### config.mk
export PLATFORM = asap7
export DESIGN_NAME = wb_fetch_flat
export DESIGN_NICKNAME = d
export VERILOG_FILES = /design/src/rtl/wb_fetch_pkg.sv /design/src/rtl/wb_fetch_if.sv /design/src/rtl/wb_fetch_buffer.sv /design/src/rtl/wb_fetch.sv /design/src/flat_wrapper.sv
export SDC_FILE = /design/constraint.sdc
export NUM_CORES = 1
export LEC_CHECK = 0
export BUFFER_PORTS_ARGS = -buffer_cell BUFx2_ASAP7_75t_R
export CORE_UTILIZATION = 53
export CORNER = TC
export DETAILED_ROUTE_END_ITERATION = 8
export HOLD_SLACK_MARGIN = 12.0
export PLACE_DENSITY_LB_ADDON = 0.3
export SYNTH_ARGS = -nofsm -noshare
export SYNTH_HDL_FRONTEND = slang
export SYNTH_SLANG_ARGS = --single-unit
### constraint.sdc
# times in ps, capacitances in fF
create_clock -name clk_i -period 390 [get_ports clk_i]
set_input_delay 0 -clock clk_i [delete_from_list [all_inputs] [get_ports clk_i]]
set_output_delay 0 -clock clk_i [all_outputs]
set_load 10 [all_outputs]
### src/rtl/wb_fetch_pkg.sv
// rtl/wb_fetch_pkg.sv - shared widths, FSM states and fault-cause encodings for the fetcher
package wb_fetch_pkg;

  localparam int          WB_ADR_WIDTH = 64;
  localparam int          WB_DAT_WIDTH = 64;
  localparam logic [63:0] WB_RESET_PC  = 64'h0000_8000_0000_0000;

  typedef enum logic [2:0] {
    ST_IDLE,
    ST_REQ,
    ST_GAP,
    ST_WAIT,
    ST_FAULT
  } fetch_state_e;

  typedef enum logic [1:0] {
    CAUSE_NONE     = 2'b00,
    CAUSE_BUS_ERR  = 2'b01,
    CAUSE_TIMEOUT  = 2'b10,
    CAUSE_MISALIGN = 2'b11
  } fault_cause_e;

  // Instruction words are 8 bytes wide; any low address bit set is illegal.
  function automatic logic is_misaligned(input logic [2:0] adr_lo);
    return adr_lo != 3'b000;
  endfunction

endpackage

### src/rtl/wb_fetch_if.sv
// rtl/wb_fetch_if.sv - Wishbone read-port bundle between the fetcher and the interconnect
interface wb_fetch_if
  import wb_fetch_pkg::*;
#(
  parameter int ADR_WIDTH = WB_ADR_WIDTH,
  parameter int DAT_WIDTH = WB_DAT_WIDTH
);
  logic [ADR_WIDTH-1:0] fetch_adr_o;
  logic [DAT_WIDTH-1:0] fetch_dat_o;
  logic [DAT_WIDTH-1:0] fetch_dat_i;
  logic                 fetch_we_o;
  logic                 fetch_cyc_o;
  logic                 fetch_stb_o;
  logic                 fetch_ack_i;
  logic                 fetch_err_i;

  modport master (
    output fetch_adr_o, fetch_dat_o, fetch_we_o, fetch_cyc_o, fetch_stb_o,
    input  fetch_dat_i, fetch_ack_i, fetch_err_i
  );

  modport slave (
    input  fetch_adr_o, fetch_dat_o, fetch_we_o, fetch_cyc_o, fetch_stb_o,
    output fetch_dat_i, fetch_ack_i, fetch_err_i
  );
endinterface

### src/rtl/wb_fetch_buffer.sv
// rtl/wb_fetch_buffer.sv - one-entry valid/ready holding register for a fetched instruction and its pc
module wb_fetch_buffer #(
  parameter int ADR_WIDTH = 64,
  parameter int DAT_WIDTH = 64
) (
  input  logic                 clk_i,
  input  logic                 rst_i,
  input  logic                 fill_i,
  input  logic                 flush_i,
  input  logic [DAT_WIDTH-1:0] insn_i,
  input  logic [ADR_WIDTH-1:0] pc_i,
  input  logic                 ready_i,
  output logic                 valid_o,
  output logic [DAT_WIDTH-1:0] insn_o,
  output logic [ADR_WIDTH-1:0] insn_pc_o
);

  // Flush beats fill so a redirect drops the response captured in the same cycle.
  always_ff @(posedge clk_i) begin
    if (rst_i) begin
      valid_o   <= 1'b0;
      insn_o    <= '0;
      insn_pc_o <= '0;
    end else if (flush_i) begin
      valid_o <= 1'b0;
    end else if (fill_i) begin
      valid_o   <= 1'b1;
      insn_o    <= insn_i;
      insn_pc_o <= pc_i;
    end else if (valid_o && ready_i) begin
      valid_o <= 1'b0;
    end
  end

endmodule

### src/rtl/wb_fetch.sv
// rtl/wb_fetch.sv - Wishbone master instruction fetcher with redirect and fault latching
module wb_fetch
  import wb_fetch_pkg::*;
#(
  parameter int                   ADR_WIDTH = WB_ADR_WIDTH,
  parameter int                   DAT_WIDTH = WB_DAT_WIDTH,
  parameter logic [ADR_WIDTH-1:0] RESET_PC  = WB_RESET_PC,
  parameter int                   TIMEOUT   = 16
) (
  input  logic                 clk_i,
  input  logic                 rst_i,
  wb_fetch_if.master           bus,
  output logic [DAT_WIDTH-1:0] insn_o,
  output logic [ADR_WIDTH-1:0] insn_pc_o,
  output logic                 insn_valid_o,
  input  logic                 insn_ready_i,
  input  logic                 redirect_i,
  input  logic [ADR_WIDTH-1:0] redirect_pc_i,
  output logic                 fault_o,
  output logic [1:0]           fault_cause_o,
  output logic [ADR_WIDTH-1:0] fault_pc_o
);

  localparam int            TW     = $clog2(TIMEOUT + 1);
  localparam logic [TW-1:0] T_LAST = TW'(TIMEOUT - 1);
  localparam logic [TW-1:0] T_MAX  = TW'(TIMEOUT);

  fetch_state_e         state_q, state_d;
  logic [ADR_WIDTH-1:0] pc_q, pc_d, fault_pc_d;
  logic [TW-1:0]        tcnt_q, tcnt_d;
  fault_cause_e         cause_q, cause_d;
  logic                 fault_d;
  logic                 stb_q;
  logic                 fill, flush, buf_go;

  assign buf_go = !insn_valid_o || insn_ready_i;

  always_comb begin
    state_d    = state_q;
    pc_d       = pc_q;
    tcnt_d     = tcnt_q;
    fault_d    = fault_o;
    cause_d    = cause_q;
    fault_pc_d = fault_pc_o;
    fill       = 1'b0;
    flush      = 1'b0;

    case (state_q)
      ST_IDLE: state_d = ST_REQ;
      ST_REQ: begin
        if (tcnt_q != T_MAX) tcnt_d = tcnt_q + 1'b1;
        if (bus.fetch_err_i) begin
          state_d    = ST_FAULT;
          fault_d    = 1'b1;
          cause_d    = CAUSE_BUS_ERR;
          fault_pc_d = pc_q;
        end else if (bus.fetch_ack_i) begin
          fill    = 1'b1;
          pc_d    = pc_q + ADR_WIDTH'(8);
          state_d = ST_GAP;
        end else if (tcnt_q == T_LAST) begin
          state_d    = ST_FAULT;
          fault_d    = 1'b1;
          cause_d    = CAUSE_TIMEOUT;
          fault_pc_d = pc_q;
        end
      end
      ST_GAP, ST_WAIT: state_d = buf_go ? ST_REQ : ST_WAIT;
      ST_FAULT: state_d = ST_FAULT;
      default: state_d = ST_IDLE;
    endcase

    // A redirect overrides whatever the state logic above decided this cycle.
    if (redirect_i) begin
      pc_d  = redirect_pc_i;
      flush = 1'b1;
      fill  = 1'b0;
      if (is_misaligned(redirect_pc_i[2:0])) begin
        state_d    = ST_FAULT;
        fault_d    = 1'b1;
        cause_d    = CAUSE_MISALIGN;
        fault_pc_d = redirect_pc_i;
      end else begin
        fault_d    = 1'b0;
        cause_d    = cause_q;
        fault_pc_d = fault_pc_o;
        state_d    = (state_q == ST_GAP || state_q == ST_WAIT) ? ST_REQ : ST_GAP;
      end
    end

    if (state_d == ST_REQ && state_q != ST_REQ) tcnt_d = '0;
  end

  always_ff @(posedge clk_i) begin
    if (rst_i) begin
      state_q    <= ST_IDLE;
      pc_q       <= RESET_PC;
      tcnt_q     <= '0;
      stb_q      <= 1'b0;
      fault_o    <= 1'b0;
      cause_q    <= CAUSE_NONE;
      fault_pc_o <= '0;
    end else begin
      state_q    <= state_d;
      pc_q       <= pc_d;
      tcnt_q     <= tcnt_d;
      stb_q      <= (state_d == ST_REQ);
      fault_o    <= fault_d;
      cause_q    <= cause_d;
      fault_pc_o <= fault_pc_d;
    end
  end

  assign fault_cause_o   = cause_q;
  assign bus.fetch_adr_o = pc_q;
  assign bus.fetch_dat_o = '0;
  assign bus.fetch_we_o  = 1'b0;
  assign bus.fetch_cyc_o = stb_q;
  assign bus.fetch_stb_o = stb_q;

  wb_fetch_buffer #(
    .ADR_WIDTH (ADR_WIDTH),
    .DAT_WIDTH (DAT_WIDTH)
  ) u_buffer (
    .clk_i     (clk_i),
    .rst_i     (rst_i),
    .fill_i    (fill),
    .flush_i   (flush),
    .insn_i    (bus.fetch_dat_i),
    .pc_i      (pc_q),
    .ready_i   (insn_ready_i),
    .valid_o   (insn_valid_o),
    .insn_o    (insn_o),
    .insn_pc_o (insn_pc_o)
  );

endmodule

### src/flat_wrapper.sv
// flat-port wrapper written by rule: the top's interface ports become plain ports
module wb_fetch_flat import wb_fetch_pkg::*;
#(
  parameter int                   ADR_WIDTH = WB_ADR_WIDTH,
  parameter int                   DAT_WIDTH = WB_DAT_WIDTH,
  parameter logic [ADR_WIDTH-1:0] RESET_PC  = WB_RESET_PC,
  parameter int                   TIMEOUT   = 16
)
  (clk_i, rst_i, insn_o, insn_pc_o, insn_valid_o, insn_ready_i, redirect_i, redirect_pc_i, fault_o, fault_cause_o, fault_pc_o, bus_fetch_adr_o, bus_fetch_dat_o, bus_fetch_we_o, bus_fetch_cyc_o, bus_fetch_stb_o, bus_fetch_dat_i, bus_fetch_ack_i, bus_fetch_err_i);
  wb_fetch_if #(.ADR_WIDTH(ADR_WIDTH), .DAT_WIDTH(DAT_WIDTH)) bus_i ();
  input  logic clk_i;
  input  logic rst_i;
  output logic [DAT_WIDTH-1:0] insn_o;
  output logic [ADR_WIDTH-1:0] insn_pc_o;
  output logic insn_valid_o;
  input  logic insn_ready_i;
  input  logic redirect_i;
  input  logic [ADR_WIDTH-1:0] redirect_pc_i;
  output logic fault_o;
  output logic [1:0] fault_cause_o;
  output logic [ADR_WIDTH-1:0] fault_pc_o;
  output wire logic [$bits(bus_i.fetch_adr_o)-1:0] bus_fetch_adr_o;
  output wire logic [$bits(bus_i.fetch_dat_o)-1:0] bus_fetch_dat_o;
  output wire logic [$bits(bus_i.fetch_we_o)-1:0] bus_fetch_we_o;
  output wire logic [$bits(bus_i.fetch_cyc_o)-1:0] bus_fetch_cyc_o;
  output wire logic [$bits(bus_i.fetch_stb_o)-1:0] bus_fetch_stb_o;
  input wire logic [$bits(bus_i.fetch_dat_i)-1:0] bus_fetch_dat_i;
  input wire logic [$bits(bus_i.fetch_ack_i)-1:0] bus_fetch_ack_i;
  input wire logic [$bits(bus_i.fetch_err_i)-1:0] bus_fetch_err_i;
  assign bus_fetch_adr_o = bus_i.fetch_adr_o;
  assign bus_fetch_dat_o = bus_i.fetch_dat_o;
  assign bus_fetch_we_o = bus_i.fetch_we_o;
  assign bus_fetch_cyc_o = bus_i.fetch_cyc_o;
  assign bus_fetch_stb_o = bus_i.fetch_stb_o;
  assign bus_i.fetch_dat_i = bus_fetch_dat_i;
  assign bus_i.fetch_ack_i = bus_fetch_ack_i;
  assign bus_i.fetch_err_i = bus_fetch_err_i;
  wb_fetch #(.ADR_WIDTH(ADR_WIDTH), .DAT_WIDTH(DAT_WIDTH), .RESET_PC(RESET_PC), .TIMEOUT(TIMEOUT)) u_core (.clk_i(clk_i), .rst_i(rst_i), .bus(bus_i), .insn_o(insn_o), .insn_pc_o(insn_pc_o), .insn_valid_o(insn_valid_o), .insn_ready_i(insn_ready_i), .redirect_i(redirect_i), .redirect_pc_i(redirect_pc_i), .fault_o(fault_o), .fault_cause_o(fault_cause_o), .fault_pc_o(fault_pc_o));
endmodule
==> impl_metrics.env, run 1 <==
export IMPL_status="finished clean"
export IMPL_area_growth_pct=40.8
export IMPL_setup_worst_path_start_class="flip-flop"
export IMPL_p_total_mw=2.09
export IMPL_drt_iter0_drc=418
export IMPL_dieArea_um2=454
export IMPL_dr_wl_m3_um=3140
export IMPL_row_count=71
export IMPL_synth_avg_cell_area_um2=0.124
export IMPL_syn_instance_count=1593
export IMPL_regToRegSetupSlack_ps=7
export IMPL_worstPathRequired_ps=472
export IMPL_drc=0
export IMPL_crit_path_end="u_core.bus.fetch_adr_o[46]"
export IMPL_worst_slew_pin_slew_ps=314
export IMPL_initial_core_util_pct=53.5
export IMPL_grt_ovfl_total=0
export IMPL_period_minus_slack_ps=383
export IMPL_hold_violations=0
export IMPL_h_tree_depth=2
export IMPL_netlist_area_um2=198
export IMPL_grt_pass1_vias=16900
export IMPL_crit_path_end_kind="flip-flop"
export IMPL_final_util_pct=75.3
export IMPL_coreArea_um2=370
export IMPL_worst_ep_arrival_time_ps=465
export IMPL_path_max_fanout=9
export IMPL_r2r_end="u_core.bus.fetch_adr_o[46]"
export IMPL_ys_warn_count=1
export IMPL_io_buffer_count=395
export IMPL_hold_class="primary input to flip-flop"
export IMPL_slew_viol_final=0
export IMPL_drive_gt1_share_pct=55.0
export IMPL_die_w_um=21.3
export IMPL_ys_seq_elements=269
export IMPL_clockBufferDepth=3
export IMPL_nFillCells=1498
export IMPL_m4_length_um=906
export IMPL_clock_skew_ps=7.99
export IMPL_layout_commonest_cell="BUFx2"
export IMPL_p_per_area_nw_per_um2=7490
export IMPL_drt_m2_wl_um=2050
export IMPL_io_pins=461
export IMPL_wl_per_cell_um=2.33
export IMPL_via_count=19800
export IMPL_fin_tns_setup_ps=0
export IMPL_avgViaCountPerCell=7.24
export IMPL_drtAntennaViolNets=0
export IMPL_root_buffer="BUFx4"
export IMPL_rsz0062_at_grt="false"
export IMPL_ir_drop_mv=2.95
export IMPL_grt_pass1_wl_um=8790
export IMPL_synthDistinctLibCells=29
export IMPL_die_h_um=21.3
export IMPL_dr_pass1_iters=4
export IMPL_track_usage_pct=14.7
export IMPL_clk_pin_slew_worst_paths_ps=17
export IMPL_reg2regPathDepth=7
export IMPL_worstSetupPathType="flip-flop to flip-flop"
export IMPL_seq_area_frac_synth_pct=39.7
export IMPL_wirelength_um=6380
export IMPL_startpoint="u_core.bus.fetch_adr_o[13]"
export IMPL_cts_post_setup_buffers_inserted=0
export IMPL_grt_max_degree=145
export IMPL_maxCapViolations=0
export IMPL_cts_tree="done"
export IMPL_r2r_start="u_core.bus.fetch_adr_o[13]"
export IMPL_finalNetCount=2711
export IMPL_hpwlAfterDp_um=3660
export IMPL_achievable_frequency_ghz=2.61
export IMPL_cts_made_buffers=34
export IMPL_gp_congestion=0.590
export IMPL_setup_viol=0
export IMPL_maxSlewHeadroom_pct=1.91
export IMPL_hold_depth=8
export IMPL_clock_latency_ps=97
export IMPL_highest_signal_layer="M5"
export IMPL_num_antenna_cells=0
export IMPL_cts_sinks=269
export IMPL_period_share_pct=98.2
export IMPL_layout_common_cells="1043 x BUFx2, 274 x INVx1, 269 x DFFHQNx1"
export IMPL_p_leak_nw=263
## worst min-delay path by stage
stage                                       to                 from
floorplan           u_core.bus.fetch_adr_o[21]    redirect_pc_i[21]
CTS                 u_core.u_buffer.insn_o[41]  bus_fetch_dat_i[41]
finish                   u_core.fault_pc_o[20]    redirect_pc_i[20]
global placement    u_core.bus.fetch_adr_o[19]    redirect_pc_i[19]
global route              u_core.fault_pc_o[5]     redirect_pc_i[5]
detailed placement  u_core.bus.fetch_adr_o[17]    redirect_pc_i[17]
## critical path, stage by stage (launching register included)
cell and delay, ps:
DFFHQNx1 67, OR4x1 65, OR4x1 73, OR3x1 59, OA31x2 33, OR3x1 31, AOI21x1 13, BUFx2 24
## cell usage after synthesis
library cell  count  share of area, %
XOR2x2            1             0.081
OR2x2            23               1.0
OR4x1            46               2.4
DFFHQNx1        269                40
BUFx3             2             0.088
AND2x2           14              0.62
AOI21x1          12              0.71
INVx1           276               6.1
OA211x2         192                11
OAI22x1          10              0.74
OAI21x1          16              0.94
NOR2x1           51               2.3
XNOR2x2          28               2.3
OR3x1           194               8.6
AO31x2            1              0.12
AO221x1           5              0.37
TIELOx1           1             0.022
NOR3x1            6              0.49
AOI211x1         67               5.9
AND5x1            5              0.29
BUFx2           189               7.0
OR5x1            19               1.1
AO21x1           34               1.5
NAND2x1          71               3.1
AO32x1            4              0.24
OA31x2            4              0.44
OA21x2           33               1.7
AND3x1           15              0.66
AND4x1            5              0.26
## cell families after synthesis
family | after synthesis | synth area share (%)
AOI/OAI and AO/OA | 378 | 24.0
DFF | 269 | 39.7
and+or+nand+nor | 449 | 20.8
xor gates and xnor gates | 29 | 2.35
other | 1 | 0.0221
buffers and inverters | 467 | 13.2
## power breakdown
part           internal, mW  switching (mW)
clock                 0.379           0.304
combinational         0.188           0.322
sequential            0.861          0.0303
## layout make-up
cell class,instances,area [um2],share of cell area [%]
Sequential cell,269,78.4,28.2
Multi-Input combinational cell,856,93.3,33.5
Tie cell,65,2.84,1.02
Tap cell,142,4.14,1.49
Clock inverter,1,0.0729,0.0262
Timing Repair Buffer,1075,79.5,28.6
Inverter,276,12.1,4.35
Clock buffer,53,7.99,2.87
## per-stage QoR
stage          setup WS, ps  cells  instance area [um2]  hold slack, ps
4_1_cts                5.94   2510                  262           -48.7
3_3_place_gp           32.7   2036                  223            27.4
6_report               7.05   2737                  278            15.9
3_5_place_dp           27.9   2036                  223            27.4
2_1_floorplan          36.2   1657                  201            7.41
5_1_grt               0.663   2737                  278            12.8
## per-layer routing
layer | vias up | GRT usage [%]
M1 | 7289 | -
M4 | 344 | 4.59
M5 | 0 | 4.07
M3 | 1931 | 29.7
M2 | 10300 | 33.2
M6 | 0 | 0
M7 | - | 0
## what timing repair did
item,CTS,global route
hold endpoints to repair,205,106
endpoints found under the setup margin,0,9
resized for setup,0,1
hold buffers,420,228
## sequential cells by signal, indices dropped and copies added (netlist names)
name	count
u_core.bus.fetch_cyc_o	1
u_core.u_buffer.valid_o	1
u_core.u_buffer.insn_pc_o	64
u_core.bus.fetch_adr_o	64
u_core.tcnt_q	5
u_core.fault_o	1
u_core.u_buffer.insn_o	64
u_core.state_q	3
u_core.fault_cause_o	2
u_core.fault_pc_o	64
No activity file was read; power rests on OpenSTA's default activity.
==> inputs of run 2 (changes only) <==
--- a/config.mk
+++ b/config.mk
@@ -5,8 +5,9 @@
 export SDC_FILE = /design/constraint.sdc
 export NUM_CORES = 1
 export LEC_CHECK = 0
+export ABC_AREA = 1
 export BUFFER_PORTS_ARGS = -buffer_cell BUFx2_ASAP7_75t_R
-export CORE_UTILIZATION = 53
+export CORE_UTILIZATION = 55
 export CORNER = TC
 export DETAILED_ROUTE_END_ITERATION = 8
 export HOLD_SLACK_MARGIN = 12.0
==> run 2 against run 1 <==
The run now ends with negative setup slack unresolved. Clock-buffer cell count increased by 4. Combinational power increased by 7.2%. Flip-flop and latch count unchanged. Cell area increased by 11%. Worst setup slack got worse by 12 ps. Sequential share of layout area decreased by 2.7 points. Synthesized cell count increased by 20%.
==> impl_metrics.env, run 2 <==
export IMPL_status="finished with violations"
export IMPL_violations="negative setup slack"
export IMPL_wl_per_cell_um=2.58
export IMPL_grt_pass1_wl_um=10100
export IMPL_area_growth_pct=40.2
export IMPL_die_w_um=22.0
export IMPL_ys_warn_count=1
export IMPL_finalNetCount=3143
export IMPL_maxSlewHeadroom_pct=22.7
export IMPL_cts_made_buffers=34
export IMPL_worstSetupPathType="flip-flop to flip-flop"
export IMPL_path_max_fanout=6
export IMPL_synth_avg_cell_area_um2=0.115
export IMPL_root_buffer="BUFx4"
export IMPL_gr_usage_m3_pct=34.0
export IMPL_yosys_most_used_dff="DFFHQNx1"
export IMPL_syn_instance_count=1917
export IMPL_holdCritStartpoint="redirect_pc_i[58]"
export IMPL_p_per_area_nw_per_um2=7000
export IMPL_hold_depth=8
export IMPL_synth_comb_area_leader="simple AND/OR/NAND/NOR gates"
export IMPL_h_tree_depth=2
export IMPL_avgViaCountPerCell=7.12
export IMPL_hold_violations=0
export IMPL_period_minus_slack_ps=395
export IMPL_coreArea_um2=393
export IMPL_regToRegSetupSlack_ps=-5
export IMPL_die_h_um=22.0
export IMPL_grtUsagem2_pct=34.0
export IMPL_grt_busiest_layer="M2"
export IMPL_dp_cells=2362
export IMPL_drt_iter0_drc=478
export IMPL_register_area_um2=78.4
export IMPL_period_share_pct=101
export IMPL_track_usage_pct=16.2
export IMPL_synthAdderAreaFrac_pct=0
export IMPL_power_share_switching_pct=31.9
export IMPL_crit_path_end_kind="flip-flop"
export IMPL_drc=0
export IMPL_grt_pass1_vias=19200
export IMPL_setup_worst_path_start_class="flip-flop"
export IMPL_dr_pass1_iters=5
export IMPL_clock_skew_ps=8.89
export IMPL_dieArea_um2=484
export IMPL_seqPwrFrac_pct=41.0
export IMPL_netlist_top_cells_count="307 x INVx1, 269 x DFFHQNx1, 253 x NAND2x1"
export IMPL_reg2regPathDepth=11
export IMPL_hpwlAfterDp_um=4290
export IMPL_setup_ws_ps=-4.96
export IMPL_multi_input_area_um2=113
export IMPL_ir_drop_mv=2.93
export IMPL_pwr_share_clk_pct=33.6
export IMPL_ys_seq_elements=269
export IMPL_setup_viol=2
export IMPL_io_buffer_count=395
export IMPL_hold_slack_ps=15.6
export IMPL_clockBufferDepth=3
export IMPL_gp_congestion=0.623
export IMPL_r2r_start="u_core.bus.fetch_adr_o[4]"
export IMPL_achievable_frequency_ghz=2.53
export IMPL_initial_core_util_pct=56.0
export IMPL_slew_viol_final=0
export IMPL_final_util_pct=78.5
export IMPL_worst_ep_arrival_time_ps=481
export IMPL_synth_area_leaders="DFFHQNx1 36%, NAND2x1 10%, AOI21x1 8.6%"
export IMPL_nFillCells=1566
export IMPL_clock_latency_ps=100
export IMPL_synth_most_common_cell="INVx1"
export IMPL_grt_max_degree=73
export IMPL_grt_ovfl_total=0
export IMPL_synthDistinctLibCells=31
export IMPL_p_leak_nw=296
export IMPL_yosysTopAreaCell="DFFHQNx1"
export IMPL_layout_common_cells="1160 x BUFx2, 306 x INVx1, 269 x DFFHQNx1"
export IMPL_worstPathRequired_ps=476
export IMPL_gr_usage_m4_pct=5.85
export IMPL_worst_slew_pin_slew_ps=248
export IMPL_maxCapViolations=0
export IMPL_p_int_mw=1.47
export IMPL_synth_top_area_share_pct=35.7
export IMPL_instances_no_fill=3178
export IMPL_wirelength_um=8210
export IMPL_drive_gt1_share_pct=52.3
export IMPL_via_count=22600
export IMPL_row_count=73
export IMPL_io_pins=461
export IMPL_synthXorXnorAreaFrac_pct=0.511
export IMPL_drtAntennaViolNets=0
export IMPL_num_antenna_cells=0
export IMPL_async_flop_share_pct=0
export IMPL_fin_tns_setup_ps=-9.45
export IMPL_p_total_mw=2.16
export IMPL_r2r_end="u_core.bus.fetch_adr_o[58]"
export IMPL_layout_commonest_cell="BUFx2"
export IMPL_comb_power_share_pct=25.4
export IMPL_cts_sinks=269
export IMPL_cts_tree="done"
export IMPL_clk_pin_slew_worst_paths_ps=17
export IMPL_hold_class="primary input to flip-flop"
export IMPL_yosys_area_share_simple_pct=26.6
export IMPL_seq_area_frac_synth_pct=35.7
export IMPL_synth_compound_area_share_pct=24.4
export IMPL_cts_post_setup_buffers_inserted=0
export IMPL_netlist_area_um2=220
export IMPL_switching_power_mw=0.689
export IMPL_holdPathEnd="u_core.fault_pc_o[58]"
## run 2: cell types whose count changed after synthesis, moves of 97 or more
cell,previous run,this run
AOI21x1,12,162
NOR2x1,51,148
OA21x2,33,183
OR3x1,194,90
OA211x2,192,60
NAND2x1,71,253
## run 2: kinds of logic after synthesis
| kind of cell | Yosys count |
|---|---|
| compound gates | 497 |
| xor+xnor | 7 |
| buf+inv | 498 |
| flops | 269 |
| other cells | 1 |
| simple gates | 645 |
## run 2: worst max-delay path: stages, from the launching register on
cell	delay [ps]
DFFHQNx1	82
NOR2x2	34
NAND2x1	29
NOR2x2	27
NAND2x2	34
NOR2x2	29
NAND2x1	37
NOR2x1	19
OA21x2	26
BUFx2	19
AOI21x1	11
BUFx2	25
## run 2: cell type report
| class | count | area share [%] |
|---|---|---|
| Multi-Input combinational cell | 1149 | 36.7 |
| Inverter | 313 | 4.49 |
| Tie cell | 65 | 0.922 |
| Tap cell | 146 | 1.38 |
| Timing Repair Buffer | 1177 | 28.3 |
| Clock inverter | 2 | 0.0473 |
| Sequential cell | 269 | 25.4 |
| Clock buffer | 57 | 2.73 |
## run 2: power by group through the flow
stage	Sequential, mW	Combinational (mW)	Clock, mW
2_1_floorplan	0.901	0.346	0
5_1_grt	0.886	0.559	0.744
3_5_place_dp	0.910	0.403	0
6_report	0.886	0.548	0.724
4_1_cts	0.885	0.481	0.704
3_3_place_gp	0.910	0.401	0
## run 2: through the flow
stage | setup slack (ps) | area, um2
finish | -4.96 | 308
global route | -11.1 | 308
CTS | 23.4 | 288
detailed placement | 45.5 | 245
global placement | 49.8 | 245
floorplan | 78.5 | 223
## run 2: worst max-delay path by stage
| stage | to | slack [ps] | from | cells past startpoint |
|---|---|---|---|---|
| after floorplan | u_core.bus.fetch_adr_o[38] | 79 | u_core.bus.fetch_adr_o[5] | 8 |
| after global placement | u_core.fault_pc_o[35] | 50 | redirect_i | 8 |
| after detailed placement | u_core.fault_pc_o[37] | 45 | redirect_i | 8 |
| after CTS | u_core.bus.fetch_adr_o[58] | 23 | u_core.bus.fetch_adr_o[14] | 11 |
| after global routing | u_core.bus.fetch_adr_o[58] | -11 | u_core.bus.fetch_adr_o[4] | 11 |
| final | u_core.bus.fetch_adr_o[58] | -5 | u_core.bus.fetch_adr_o[4] | 11 |
## run 2: what timing repair did
action,4_1_cts,5_1_grt
hold buffers,485,272
endpoints found under the hold margin,230,120
resized for setup,0,0
## run 2: routing by layer
metal | share of wire (%) | up-vias | wire [um]
M1 | - | 8124 | -
M2 | 28 | 11500 | 2260
M3 | 51 | 2451 | 4160
M4 | 15 | 521 | 1200
M5 | 7.0 | 8 | 573
M6 | 0.024 | 4 | 2
M7 | 0.13 | - | 11
==> inputs of run 3 (changes only) <==
--- a/config.mk
+++ b/config.mk
@@ -7,7 +7,7 @@
 export LEC_CHECK = 0
 export ABC_AREA = 1
 export BUFFER_PORTS_ARGS = -buffer_cell BUFx2_ASAP7_75t_R
-export CORE_UTILIZATION = 55
+export CORE_UTILIZATION = 49
 export CORNER = TC
 export DETAILED_ROUTE_END_ITERATION = 8
 export HOLD_SLACK_MARGIN = 12.0
==> constraint.sdc (replaced) <==
# times in ps, capacitances in fF
create_clock -name clk_i -period 320 [get_ports clk_i]
set_input_delay 0 -clock clk_i [delete_from_list [all_inputs] [get_ports clk_i]]
set_output_delay 0 -clock clk_i [all_outputs]
set_load 10 [all_outputs]
==> run 3 against run 2 <==
The run still ends with negative setup slack unresolved. Global-route usage fell by 1.7 points. Die area rose by 11%. Worst setup slack got worse by 10 ps. Combinational power rose by 26%. Cell area rose by 1.8%. Clock power rose by 16%. Clock-buffer cell count fell by 2. Highest routed layer is now M5. Hold slack improved by 2.1 ps.
==> impl_metrics.env, run 3 (synthesis results as in run 2) <==
export IMPL_r2r_start="u_core.state_q[0]"
export IMPL_io_pins=461
export IMPL_slew_viol_final=0
export IMPL_pwr_share_clk_pct=32.2
export IMPL_reg2regPathDepth=7
export IMPL_root_buffer="BUFx4"
export IMPL_finalNetCount=3201
export IMPL_layout_common_cells="1172 x BUFx2, 305 x INVx1, 268 x DFFHQNx1"
export IMPL_cts_made_buffers=35
export IMPL_clock_skew_ps=7.95
export IMPL_max_stage_delay_ps=56
export IMPL_drt_iter0_drc=405
export IMPL_achievable_frequency_ghz=2.99
export IMPL_status="finished with violations"
export IMPL_startpoint="u_core.state_q[0]"
export IMPL_clockBufferDepth=3
export IMPL_drtAntennaViolNets=0
export IMPL_row_count=78
export IMPL_maxSlewHeadroom_pct=37.9
export IMPL_h_tree_depth=2
export IMPL_regToRegSetupSlack_ps=-15
export IMPL_cts_tree="done"
export IMPL_setup_viol=30
export IMPL_worst_ep_arrival_time_ps=425
export IMPL_dr_pass1_iters=4
export IMPL_holdPathEnd="u_core.fault_pc_o[26]"
export IMPL_num_antenna_cells=0
export IMPL_nFillCells=1997
export IMPL_hold_class="primary input to flip-flop"
export IMPL_grt_pass1_vias=19000
export IMPL_gp_congestion=0.623
export IMPL_area_growth_pct=42.8
export IMPL_wirelength_um=7780
export IMPL_comb_power_share_pct=26.6
export IMPL_clock_latency_ps=100
export IMPL_io_buffer_count=395
export IMPL_grt_ovfl_total=0
export IMPL_p_leak_nw=302
export IMPL_via_count=22200
export IMPL_power_share_switching_pct=31.9
export IMPL_grt_max_degree=81
export IMPL_avgViaCountPerCell=6.83
export IMPL_seqPwrFrac_pct=41.3
export IMPL_path_max_fanout=64
export IMPL_holdCritStartpoint="redirect_pc_i[26]"
export IMPL_p_per_area_nw_per_um2=8290
export IMPL_crit_chain="INVx1 -> AND3x2 -> NAND2x2 -> NOR2x2 -> INVx3 -> BUFx10 -> OA21x2"
export IMPL_maxCapViolations=0
export IMPL_worstSetupPathType="flip-flop to flip-flop"
export IMPL_worstPathRequired_ps=410
export IMPL_hold_depth=8
export IMPL_hpwlAfterDp_um=4600
export IMPL_switching_power_mw=0.829
export IMPL_rsz0062_at_grt="true"
export IMPL_initial_core_util_pct=49.4
export IMPL_setup_ws_ps=-14.9
export IMPL_final_util_pct=70.6
export IMPL_fin_area_um2=314
export IMPL_hold_violations=0
export IMPL_crit_path_end_kind="flip-flop"
export IMPL_r2r_end="u_core.u_buffer.insn_o[15]"
export IMPL_cts_sinks=269
export IMPL_period_share_pct=105
export IMPL_p_int_mw=1.77
export IMPL_ir_drop_mv=4.93
export IMPL_die_w_um=23.2
export IMPL_track_usage_pct=14.5
export IMPL_drc=0
export IMPL_dieArea_um2=537
export IMPL_clk_pin_slew_worst_paths_ps=16
export IMPL_coreArea_um2=445
export IMPL_grt_pass1_wl_um=10000
export IMPL_cpMaxStageDelayCell="OA21x2"
export IMPL_die_h_um=23.2
export IMPL_setup_worst_path_start_class="flip-flop"
export IMPL_violations="negative setup slack"
export IMPL_drive_gt1_share_pct=53.4
export IMPL_wl_per_cell_um=2.40
export IMPL_placed_area_um2=249
export IMPL_worst_slew_pin_slew_ps=199
export IMPL_period_minus_slack_ps=335
export IMPL_layout_commonest_cell="BUFx2"
==> run 3: cell count changes in the layout (fill, tap and decap cells not counted), sizes merged <==
cell,delta
BUF,+55
INV,+1
==> run 3: layer usage <==
layer,share of wire [%],track usage (%),vias to the layer above,wire (um)
M7,0,0.0210,-,0
M6,0,0,0,0
M5,4.7,3.78,0,364
M4,14,4.95,358,1080
M3,50,29.5,2022,3930
M2,31,32.2,11500,2410
M1,-,-,8238,-
==> run 3: critical path: cells and delay by family, from the launching register on <==
family          cells  cell delay [ps]
simple gates        3               75
compound gates      1               56
buf+inv             3               86
flops               1               54
==> run 3: power groups by stage <==
stage               clock network (mW)  registers [mW]  logic, mW
CTS                              0.827            1.07      0.617
finish                           0.837            1.07      0.691
global route                     0.868            1.07      0.710
global placement                     0            1.10      0.507
detailed placement                   0            1.10      0.509
floorplan                            0            1.10      0.422
==> run 3: how the worst max path moves through the flow <==
stage | cells past startpoint | endpoint | slack (ps)
after floorplan | 8 | u_core.bus.fetch_adr_o[38] | 9
after global placement | 7 | u_core.u_buffer.insn_pc_o[22] | 22
after detailed placement | 8 | u_core.u_buffer.insn_pc_o[21] | 18
after CTS | 10 | u_core.bus.fetch_adr_o[9] | 1
after global routing | 8 | u_core.fault_pc_o[16] | -11
final | 7 | u_core.u_buffer.insn_o[15] | -15
==> run 3: final cells by class <==
class / instances / area [um2] / area share [%]
Timing Repair Buffer: 1234 / 92.8 / 29.5
Sequential cell: 269 / 78.5 / 25.0
Clock buffer: 55 / 7.83 / 2.49
Tie cell: 65 / 2.84 / 0.906
Inverter: 313 / 13.9 / 4.42
Multi-Input combinational cell: 1149 / 113 / 36.1
Clock inverter: 3 / 0.219 / 0.0697
Tap cell: 156 / 4.55 / 1.45
==> run 3: stage by stage <==
stage          hold slack (ps)  TNS (ps)  setup slack [ps]  power, mW  cells
6_report                  17.7      -249             -14.9       2.60   3244
3_5_place_dp              27.6         0              17.6       1.61   2415
2_1_floorplan             9.29         0              8.55       1.52   1981
5_1_grt                   12.1     -34.4             -10.7       2.65   3244
4_1_cts                  -47.3         0              1.18       2.52   2969
3_3_place_gp              27.5         0              22.5       1.61   2415
==> run 3: timing repair <==
item,in CTS,in global routing
hold endpoints to repair,231,73
endpoints found under the setup margin,0,46
hold buffers,496,271
resized for setup,0,11
setup buffers,0,4
